--- config.mk ---
export PLATFORM = asap7
export DESIGN_NAME = fetch_sequencer
export DESIGN_NICKNAME = d
export VERILOG_FILES = /design/src/rtl/mips_pkg.sv /design/src/rtl/fetch_sequencer.sv
export SDC_FILE = /design/constraint.sdc
export NUM_CORES = 1
export LEC_CHECK = 0
export BUFFER_PORTS_ARGS = -buffer_cell BUFx2_ASAP7_75t_R
export CAP_MARGIN = 20
export CORE_MARGIN = 1.5
export CORE_UTILIZATION = 25
export CORNER = BC
export CTS_BUF_LIST = BUFx8_ASAP7_75t_R
export DETAILED_ROUTE_END_ITERATION = 16
export GPL_TIMING_DRIVEN = 1
export HOLD_SLACK_MARGIN = 10.0
export PLACE_DENSITY_LB_ADDON = 0.08
export SYNTH_ARGS = -nofsm -noshare
export SYNTH_HDL_FRONTEND = slang
export SYNTH_SLANG_ARGS = --single-unit
--- constraint.sdc ---
# times in ps, capacitances in fF
create_clock -name clk -period 220 [get_ports clk]
set_input_delay 22 -clock clk [delete_from_list [all_inputs] [get_ports clk]]
set_output_delay 22 -clock clk [all_outputs]
set_load 1 [all_outputs]
--- src/rtl/mips_pkg.sv ---
// Shared definitions for the MIPS fetch/sequencing front end: word width,
// halt encoding and the sequencer state enumeration.
package mips_pkg;

  localparam int WORD_W = 32;

  localparam logic [WORD_W-1:0] HALT_WORD_DEFAULT = 32'hFFFF_FFFF;

  typedef enum logic [1:0] {
    IDLE  = 2'd0,
    FETCH = 2'd1,
    EXEC  = 2'd2,
    HALT  = 2'd3
  } seq_state_t;

  // Only the two low address bits decide word alignment.
  function automatic logic word_aligned(input logic [1:0] addr_lsbs);
    return addr_lsbs == 2'b00;
  endfunction

endpackage

--- src/rtl/fetch_sequencer.sv ---
// Instruction fetch sequencer: fetches a word at pc, lets the datapath execute
// it for one cycle, then loads the datapath's next_pc. Faults on timeout or misalignment.
module fetch_sequencer
  import mips_pkg::*;
#(
  parameter logic [WORD_W-1:0] RESET_PC  = 32'h0000_0000,
  parameter logic [WORD_W-1:0] HALT_WORD = HALT_WORD_DEFAULT,
  parameter int                MAX_WAIT  = 16
) (
  input  logic              clk,
  input  logic              rst_n,
  input  logic              start,
  output logic              imem_req,
  output logic [WORD_W-1:0] imem_addr,
  input  logic              imem_ack,
  input  logic [WORD_W-1:0] imem_rdata,
  output logic [WORD_W-1:0] instruction,
  output logic [WORD_W-1:0] currentInst,
  input  logic [WORD_W-1:0] next_pc,
  output logic              exec_valid,
  output logic              halted,
  output logic              fault,
  output logic [WORD_W-1:0] instr_count
);

  localparam int WAIT_W = (MAX_WAIT > 1) ? $clog2(MAX_WAIT) : 1;
  localparam logic [WAIT_W-1:0] WAIT_LAST = WAIT_W'(MAX_WAIT - 1);

  seq_state_t        state_reg;
  logic [WORD_W-1:0] pc_reg;
  logic [WORD_W-1:0] ir_reg;
  logic [WORD_W-1:0] count_reg;
  logic [WAIT_W-1:0] wait_cnt_reg;
  logic              imem_req_reg;
  logic              exec_valid_reg;
  logic              halted_reg;
  logic              fault_reg;

  // Output flags are registered alongside the state so each one is set on
  // the transition into the state it describes.
  always_ff @(posedge clk or negedge rst_n) begin
    if (!rst_n) begin
      state_reg      <= IDLE;
      pc_reg         <= RESET_PC;
      ir_reg         <= '0;
      count_reg      <= '0;
      wait_cnt_reg   <= '0;
      imem_req_reg   <= 1'b0;
      exec_valid_reg <= 1'b0;
      halted_reg     <= 1'b0;
      fault_reg      <= 1'b0;
    end else begin
      case (state_reg)
        IDLE: begin
          if (start) begin
            state_reg    <= FETCH;
            imem_req_reg <= 1'b1;
          end
        end

        FETCH: begin
          if (imem_ack) begin
            ir_reg       <= imem_rdata;
            wait_cnt_reg <= '0;
            imem_req_reg <= 1'b0;
            if (imem_rdata == HALT_WORD) begin
              state_reg  <= HALT;
              halted_reg <= 1'b1;
            end else begin
              state_reg      <= EXEC;
              exec_valid_reg <= 1'b1;
            end
          end else if (wait_cnt_reg == WAIT_LAST) begin
            fault_reg    <= 1'b1;
            halted_reg   <= 1'b1;
            imem_req_reg <= 1'b0;
            state_reg    <= HALT;
          end else begin
            wait_cnt_reg <= wait_cnt_reg + WAIT_W'(1);
          end
        end

        EXEC: begin
          exec_valid_reg <= 1'b0;
          if (!word_aligned(next_pc[1:0])) begin
            // A misaligned target is never committed: pc and the count stay put.
            fault_reg  <= 1'b1;
            halted_reg <= 1'b1;
            state_reg  <= HALT;
          end else begin
            pc_reg       <= next_pc;
            count_reg    <= count_reg + 32'd1;
            imem_req_reg <= 1'b1;
            state_reg    <= FETCH;
          end
        end

        HALT: begin
          if (start) begin
            pc_reg       <= RESET_PC;
            fault_reg    <= 1'b0;
            count_reg    <= '0;
            wait_cnt_reg <= '0;
            halted_reg   <= 1'b0;
            state_reg    <= IDLE;
          end
        end

        default: begin
          state_reg      <= IDLE;
          imem_req_reg   <= 1'b0;
          exec_valid_reg <= 1'b0;
          halted_reg     <= 1'b0;
        end
      endcase
    end
  end

  assign imem_req    = imem_req_reg;
  assign imem_addr   = pc_reg;
  assign instruction = ir_reg;
  assign currentInst = pc_reg + 32'd4;
  assign exec_valid  = exec_valid_reg;
  assign halted      = halted_reg;
  assign fault       = fault_reg;
  assign instr_count = count_reg;

endmodule

==> impl_metrics.toml, run 1 <==
[cts]
cts_tree = "done"
cts_root_buf = "BUFx8"
clock_latency_ps = 45
numCtsBuffers = 9
cts_sinks = 106
h-tree-depth = 3
clk_path_buf_depth = 2
clk_pin_slew_ps = 15

[timing]
fin_skew_ps = 3.09
rsz0062_at_grt = "yes"
hold_viol_final = 0
slew_headroom_pct = 77.1
worst_pin_slew_ps = 73.4
fin_crit_ps = 274
setup_violations = 24
holdWs_ps = 9.89
setup_ws_ps = -54.4
timing.final.crit_share_pct = 125
max_freq_mhz = 3640
drv_slew = 0

[setup_path]
crit_fanout = 6
crit_path_end_kind = "primary output"
ff2ff_setup_slack_ps = 8
worst-endpoint-required_ps = 198
worstPathCellList = "OR5x1 -> OR5x2 -> OR2x6 -> OR4x1 -> XNOR2x1 -> BUFx3"
cp-start-kind = "register"
critical_path.max_stage_delay_ps = 43
critPathKind = "register to primary output"
cp_slowest_cell = "OR5x2"
cp.arrival_ps = 252

[route]
drtIter0Drc = 94
drt-pass1-iter-count = 4
wl_um = 2510
antenna_left = 0
via_count = 7291
wire_per_inst_um = 2.11
drc = 0
vias_per_cell = 6.13

[layout]
layout.nets = 1118
multiInputGateArea_sq_um = 37.5
area_growth_pct = 43.7
final_cells = 1189
drive_above_1_share_pct = 46.8
diodes = 0
fillCellCount = 1785
seq_area_sq_um = 40.2

[power_and_ir_drop]
totalPowerFinal_w = 0.00337
powerDensity_nw_per_um2 = 27800
cellLeakagePower_nw = 64.5
ir_drop_uv = 5490

[synthesis]
synth-seq-cells = 106
synth.distinct_cells = 31
syn_inst = 598
synth_flop_cell = "DFFASRHQNx1"
synth_top_area_cell = "DFFASRHQNx1"
synthTopCellsByArea = "DFFASRHQNx1 48%, INVx1 5.5%, AND2x2 5.3%, AO21x1 5.0%, AO22x1 4.7%"
async_flop_share_pct = 100
postSynthAreaPerCell_sq_um = 0.141
synth_top_area_share_pct = 47.6
yosys_warnings = 1
synth-seq-area-share_pct = 47.6
syn-cell-area_sq_um = 84.4

[floorplanning]
std_cell_rows = 67
die_y_um = 21.4
dieArea_sq_um = 457
core-area_sq_um = 332
num_io_pins = 200
initial_utilization_pct = 25.4
dieWidth_um = 21.4

[placed_design]
place_ws_ps = -19.5
dpl.hpwl_um = 1920
gp_congestion = 0.543
portBuffers = 199
dp_cells = 1066

[grt]
grt_max_degree = 34
grt_usage_pct = 6.61
grt_pass1_vias = 6894
grt_pass1_wl_um = 3800
overflow = 0

[run_status]
status = "finished with violations"
violations = "negative setup slack"

[min_path]
hold_class = "input pin to asynchronous set/reset pin"

[run]
drv_cap = 0
==> cells by family after synthesis <==
logic type / count (synthesis) / synth area share [%]
AO/OA/AOI/OAI: 130 / 17.4
XOR/XNOR: 28 / 5.41
buffers and inverters: 137 / 8.27
flip-flops: 106 / 47.6
other: 1 / 0.0518
AND/OR/NAND/NOR: 196 / 21.3
==> worst paths after layout <==
check                                start               to  depth (start not counted)
setup / recovery              imem_addr[2]  currentInst[25]                          6
hold / removal                       rst_n    imem_addr[11]                          3
setup reg to reg            instr_count[2]  instr_count[18]                          6
hold reg to reg            wait_cnt_reg[2]  wait_cnt_reg[2]                          1
max in group asynchronous            rst_n  instr_count[24]                          3
min in group clk             imem_rdata[7]   instruction[7]                          4
==> synth_stat cells (all sizes together) (2+ instances only) <==
master       n
INV        107
DFFASRHQN  106
AND2        51
AO21        48
OR3         38
AO22        30
BUF         30
OR4         27
XNOR2       27
AND3        25
OAI21       25
OR2         22
NOR2        13
OR5          8
OA21         7
AND4         5
AOI21        5
OA211        5
AND5         4
AOI211       3
NAND2        3
AO211        2
AO32         2
==> stage by stage <==
step           TNS, ps  utilization (%)  instance area, sq um
5_1_grt          -1272             36.5                   121
6_report         -1020             36.5                   121
2_1_floorplan     -242                -                  89.0
4_1_cts          -1133             36.5                   121
3_3_place_gp      -170             33.4                   111
3_5_place_dp      -207             33.4                   111
==> cell usage in the layout, fill, tap and decap left out, types with 7 or more instances in the layout <==
| cell | instances |
|---|---|
| DFFASRHQNx1 | 106 |
| BUFx8 | 9 |
| BUFx3 | 73 |
| OA21x2 | 7 |
| OR2x2 | 22 |
| AND2x2 | 50 |
| AO22x1 | 30 |
| OAI21x1 | 25 |
| TIEHIx1 | 106 |
| AND3x1 | 25 |
| BUFx2 | 284 |
| INVx1 | 107 |
| BUFx6f | 8 |
| OR4x1 | 27 |
| OR3x1 | 38 |
| OR5x1 | 7 |
| NOR2x1 | 13 |
| XNOR2x2 | 22 |
| AO21x1 | 48 |
==> worst max-delay path, delay by kind of cell, from the launching register on <==
family / cells / cell delay, ps
and+or+nand+nor: 4 / 133
buffers and inverters: 1 / 14
xor gates and xnor gates: 1 / 17
DFF: 1 / 43
==> routing by layer <==
layer	global-route usage [%]	vias to the layer above	routed length, um
M3	12.4	381	1130
M7	0	-	0
M1	-	2794	-
M6	0	0	0
M5	2.15	0	95
M2	15.6	4011	1090
M4	2.19	105	187
==> report_power, final <==
group	internal, W	total [W]	leakage [nW]	switching, W
logic	0.000948	0.00174	51.3	0.000796
registers	0.000992	0.00114	11.4	0.000149
clock network	0.000207	0.000487	1.86	0.000280
==> what timing repair did <==
item	in CTS	in global routing
setup buffers	2	0
pin swaps	14	8
gates cloned	1	0
endpoints found under the setup margin	24	24
hold endpoints to repair	85	1
gates resized for setup	21	2
hold buffers	103	1
==> layout make-up <==
class | count | share of cell area (%)
Clock inverter | 7 | 0.529
Inverter | 107 | 3.86
Tie cell | 106 | 3.82
Tap cell | 134 | 3.22
Sequential cell | 106 | 33.1
Clock buffer | 9 | 1.30
Timing Repair Buffer | 365 | 23.3
Multi-Input combinational cell | 355 | 30.9
Note: power is estimated with default switching activity, not from simulation.
==> run 2, diff against run 1 <==
- BUFFER_PORTS_ARGS: -buffer_cell BUFx2_ASAP7_75t_R -> default
- DONT_BUFFER_PORTS: default -> 1
==> run 2 against run 1 <==
  * The flow still finishes with violations (negative setup slack)
  * Core utilization decreased by 2.5 points
  * Global-route usage decreased by 0.18 points
  * Fmax increased by 4.0%
  * Cell area decreased by 6.9%
  * Combinational power decreased by 16%
  * Largest cell class unchanged
  * Largest power group unchanged
==> impl_metrics.toml, run 2 (same netlist as run 1, synthesis figures left out) <==
[setup_path]
crit_start = "imem_addr[2]"
cp.arrival_ps = 242
critPathKind = "register to primary output"
crit_path_end_kind = "primary output"
cp-start-kind = "register"
reg2reg_from = "state_reg[0]"
crit_fanout = 6
worst-endpoint-required_ps = 198

[cts]
cts_tree = "done"
clk_path_buf_depth = 2
cts_sinks = 106
clock_latency_ps = 44
cts_root_buf = "BUFx8"
numCtsBuffers = 9
h-tree-depth = 3
clk_pin_slew_ps = 15

[floorplanning]
initial_utilization_pct = 25.4
dieWidth_um = 21.4
num_io_pins = 200
core-area_sq_um = 332
dieArea_sq_um = 457
die_y_um = 21.4
std_cell_rows = 67

[grt]
overflow = 0
grt_pass1_vias = 6436
grt_pass1_wl_um = 3670
grt_usage_pct = 6.43
grt_max_degree = 89

[route]
wl_um = 2480
wl_m3_um = 1110
route.m4.wl_um = 264
wire_per_inst_um = 2.30
drc = 0
antenna_left = 0
vias_per_cell = 6.50
drtIter0Drc = 124
via_count = 7012
route.top_layer_used = "M5"
wirelength_m2_um = 991
drt-pass1-iter-count = 3

[timing]
timing.final.crit_share_pct = 120
setup_violations = 22
hold_viol_final = 0
fin_skew_ps = 3.32
fin_crit_ps = 264
slew_headroom_pct = 48.4
holdWs_ps = 13.3
worst_pin_slew_ps = 165
rsz0062_at_grt = "yes"
setup_ws_ps = -43.8
finalSetupTns_ps = -756
max_freq_mhz = 3790
drv_slew = 0

[run_status]
status = "finished with violations"
violations = "negative setup slack"

[power_and_ir_drop]
ir_drop_uv = 5060
powerDensity_nw_per_um2 = 27500
cellLeakagePower_nw = 58.3

[layout]
area_growth_pct = 33.8
diodes = 0
final_common_cell = "BUFx2"
layout.nets = 1007
final_cell_mix = "195 x BUFx2, 107 x INVx1, 106 x DFFASRHQNx1, 106 x TIEHIx1, 55 x BUFx3"
drive_above_1_share_pct = 40.7
fillCellCount = 1667
final_cells = 1078

[min_path]
hold_class = "input pin to register"
hold_start = "imem_rdata[24]"

[placed_design]
portBuffers = 0
dp_cells = 862
place_ws_ps = -6.23
gp_congestion = 0.550
dpl.hpwl_um = 1800

[run]
drv_cap = 0
[run 2: power breakdown]
part           switching [W]  leakage [nW]  total, W  internal [W]
logic               0.000732          45.1   0.00147      0.000732
clock network       0.000282          1.84  0.000488      0.000207
registers           0.000157          11.4   0.00115      0.000992
[run 2: area by class of cell]
type	instances	area [sq um]	area share (%)
timing repair buffer	254	19.6	17.4
clock inverter	7	0.831	0.736
sequential	106	40.2	35.6
inverter	107	4.68	4.14
clock buffer	9	1.57	1.39
tap	134	3.91	3.46
tie	106	4.64	4.10
multi-input combinational	355	37.5	33.2
[run 2: final timing paths]
path                              endpoint  slack [ps]  cells after the start
min in group asynchronous  instruction[24]          17                      3
min reg2reg                wait_cnt_reg[2]          40                      1
max                        currentInst[31]         -44                      5
min                        instruction[24]          13                      4
max reg2reg                instruction[19]           5                      8
max in group asynchronous     imem_addr[4]         152                      4
[run 2: layer usage]
metal | vias up | track usage [%]
M1 | 2572 | -
M4 | 106 | 2.98
M6 | 0 | 0
M3 | 426 | 12.0
M2 | 3908 | 14.4
M5 | 0 | 2.20
M7 | - | 0
[run 2: timing repair]
| item | in CTS | in global routing |
|---|---|---|
| hold buffers | 177 | 19 |
| gates cloned | 1 | 0 |
| endpoints found under the hold margin | 179 | 10 |
| pin swaps | 14 | 4 |
| setup endpoints to repair | 22 | 42 |
| setup buffers | 3 | 1 |
[run 2: through the flow]
| step | area (sq um) | power, W | util, % |
|---|---|---|---|
| after floorplan | 89.0 | 0.00214 | - |
| final | 113 | 0.00310 | 34.0 |
| after CTS | 111 | 0.00313 | 33.5 |
| after global placement | 95.5 | 0.00242 | 28.8 |
| after detailed placement | 95.5 | 0.00242 | 28.8 |
| after global routing | 113 | 0.00324 | 34.0 |
[run 2: critical path, stage by stage (launching register included)]
cell	delay [ps]
DFFASRHQNx1	43
OR5x1	37
OR5x2	43
OR2x6	24
OR4x1	31
XNOR2x1	18
==> run 3, diff against run 2 <==
- SETUP_SLACK_MARGIN: default -> 50.0
==> run 3 against run 2 <==
  * The run still ends with negative setup slack unresolved
  * Clock power is 4% lower
  * Sequential share of layout area is 3.2 points lower
  * Die area stayed put
  * Setup slack worse by 4.2 ps
  * Global-route usage is 0.59 points higher
  * Wire length is 10% higher
  * Count of clock-buffer cells in the layout stayed put
  * Via count is 6.0% higher
  * Critical endpoint is now currentInst[18]
  * Largest cell class is now multi-input gates
==> impl_metrics.toml, run 3 (same netlist as run 1, synthesis figures left out) <==
[setup_path]
crit_path_end_kind = "primary output"
r2r_end = "instr_count[13]"
reg2reg_from = "state_reg[0]"
cp.arrival_ps = 246
crit_start = "imem_addr[6]"
cp-start-kind = "register"
critPathKind = "register to primary output"
cp_slowest_cell = "OR5x2"
ff2ff_setup_slack_ps = 12
r2r.worst_path.cells = 6
crit_fanout = 6
worstPathCellList = "OR5x1 -> OR5x2 -> OR3x1 -> OR3x1 -> XNOR2x2"
worst-endpoint-required_ps = 198
path_common_cell = "OR3x1"
critical_path.max_stage_delay_ps = 46

[run_status]
status = "finished with violations"
violations = "negative setup slack"

[power_and_ir_drop]
power_frac_comb_pct = 52.0
p_clk_share_pct = 13.9
netSwitchingFraction_pct = 36.7
p_int_w = 0.00214
p_seq_share_pct = 34.1
p_switching_w = 0.00124
ir_drop_uv = 5400
powerDensity_nw_per_um2 = 27200
cellLeakagePower_nw = 75.6

[grt]
grt_usage_pct = 7.02
grt_pass1_vias = 6836
overflow = 0
grt_pass1_wl_um = 4010
grt_max_degree = 82

[layout]
diodes = 0
drive_above_1_share_pct = 48.6
layout.nets = 1068
final_cells = 1139
area_growth_pct = 47.2
fillCellCount = 1621
utilization_pct = 37.4
final_common_cell = "BUFx2"
final_cell_mix = "192 x BUFx2, 106 x DFFASRHQNx1, 106 x TIEHIx1"

[floorplanning]
initial_utilization_pct = 25.4
std_cell_rows = 67
die_y_um = 21.4
core-area_sq_um = 332
num_io_pins = 200
dieWidth_um = 21.4
dieArea_sq_um = 457

[placed_design]
dp_cells = 857
gp_congestion = 0.549
portBuffers = 0
dpl.hpwl_um = 1800

[cts]
numCtsBuffers = 9
cts_sinks = 106
cts_tree = "done"
clk_path_buf_depth = 2
cts_root_buf = "BUFx8"
clock_latency_ps = 45
h-tree-depth = 3
clk_pin_slew_ps = 16

[route]
wl_um = 2730
drtIter0Drc = 105
drt-pass1-iter-count = 3
wire_per_inst_um = 2.40
via_count = 7434
vias_per_cell = 6.53
antenna_left = 0
drc = 0

[timing]
setup_ws_ps = -48.0
timing.final.crit_share_pct = 122
rsz0062_at_grt = "yes"
setup_violations = 23
max_freq_mhz = 3730
fin_skew_ps = 2.78
worst_pin_slew_ps = 208
hold_viol_final = 0
fin_crit_ps = 268
drv_slew = 0
finalSetupTns_ps = -854
slew_headroom_pct = 35.0

[min_path]
hold_class = "input pin to register"
hold_start = "imem_rdata[31]"
hold_depth = 4
holdPathEnd = "instruction[31]"

[run]
drv_cap = 0
-- run 3: changes by cell type in the layout (fill, tap and decap cells not counted), sizes merged --
cell	before	now
BUF	263	319
CKINVDC	1	0
AO21	48	49
NAND2	3	4
AND2	51	54
INV	113	114
-- run 3: how the worst max path moves through the flow --
stage / to / slack, ps / cells after the start
2_1_floorplan: currentInst[22] / -23 / 7
3_3_place_gp: currentInst[31] / -7 / 5
3_5_place_dp: currentInst[31] / -9 / 5
4_1_cts: currentInst[22] / -51 / 5
5_1_grt: currentInst[31] / -56 / 5
6_report: currentInst[18] / -48 / 5
-- run 3: final cells by class --
| cell class | instances | area (sq um) | area share, % |
|---|---|---|---|
| Clock buffer | 9 | 1.57 | 1.27 |
| Clock inverter | 7 | 0.539 | 0.434 |
| Inverter | 107 | 4.86 | 3.91 |
| Multi-Input combinational cell | 360 | 40.8 | 32.8 |
| Sequential cell | 106 | 40.2 | 32.3 |
| Tap cell | 134 | 3.91 | 3.15 |
| Tie cell | 106 | 4.64 | 3.73 |
| Timing Repair Buffer | 310 | 27.7 | 22.3 |
-- run 3: critical path, delay by kind of cell (launching register included) --
kind / cells / cell delay (ps)
simple gates: 4 / 135
flops: 1 / 43
xor+xnor: 1 / 22
-- run 3: per-layer routing --
metal	share of wire [%]	global-route usage, %	vias up	routed length (um)
M1	-	-	2700	-
M7	0	0	-	0
M3	44	13.0	491	1210
M5	4.7	2.13	0	129
M6	0	0	0	0
M4	11	3.85	104	306
M2	40	15.5	4139	1090
-- run 3: metrics by stage --
step           hold WS, ps  total power, W  cell area, sq um  setup WS (ps)
2_1_floorplan         5.10         0.00218              90.1          -23.2
3_3_place_gp          13.2         0.00242              95.5          -6.91
3_5_place_dp          13.4         0.00242              95.5          -8.98
4_1_cts             -0.122         0.00322               119          -50.9
5_1_grt               10.2         0.00352               124          -55.9
6_report              12.9         0.00338               124          -48.0
-- run 3: what timing repair did --
action,4_1_cts,5_1_grt
hold buffers,185,8
setup buffers,42,16
endpoints found under the hold margin,194,8
pin swaps,60,81
endpoints found under the setup margin,126,130
cloned,8,7
-- run 3: power groups by stage --
stage                     clock, W  sequential, W  combinational (W)
after floorplan                  0        0.00119           0.000997
after detailed placement         0        0.00118            0.00124
final                     0.000469        0.00115            0.00175
after global routing      0.000506        0.00117            0.00185
after CTS                 0.000487        0.00116            0.00158
after global placement           0        0.00118            0.00124
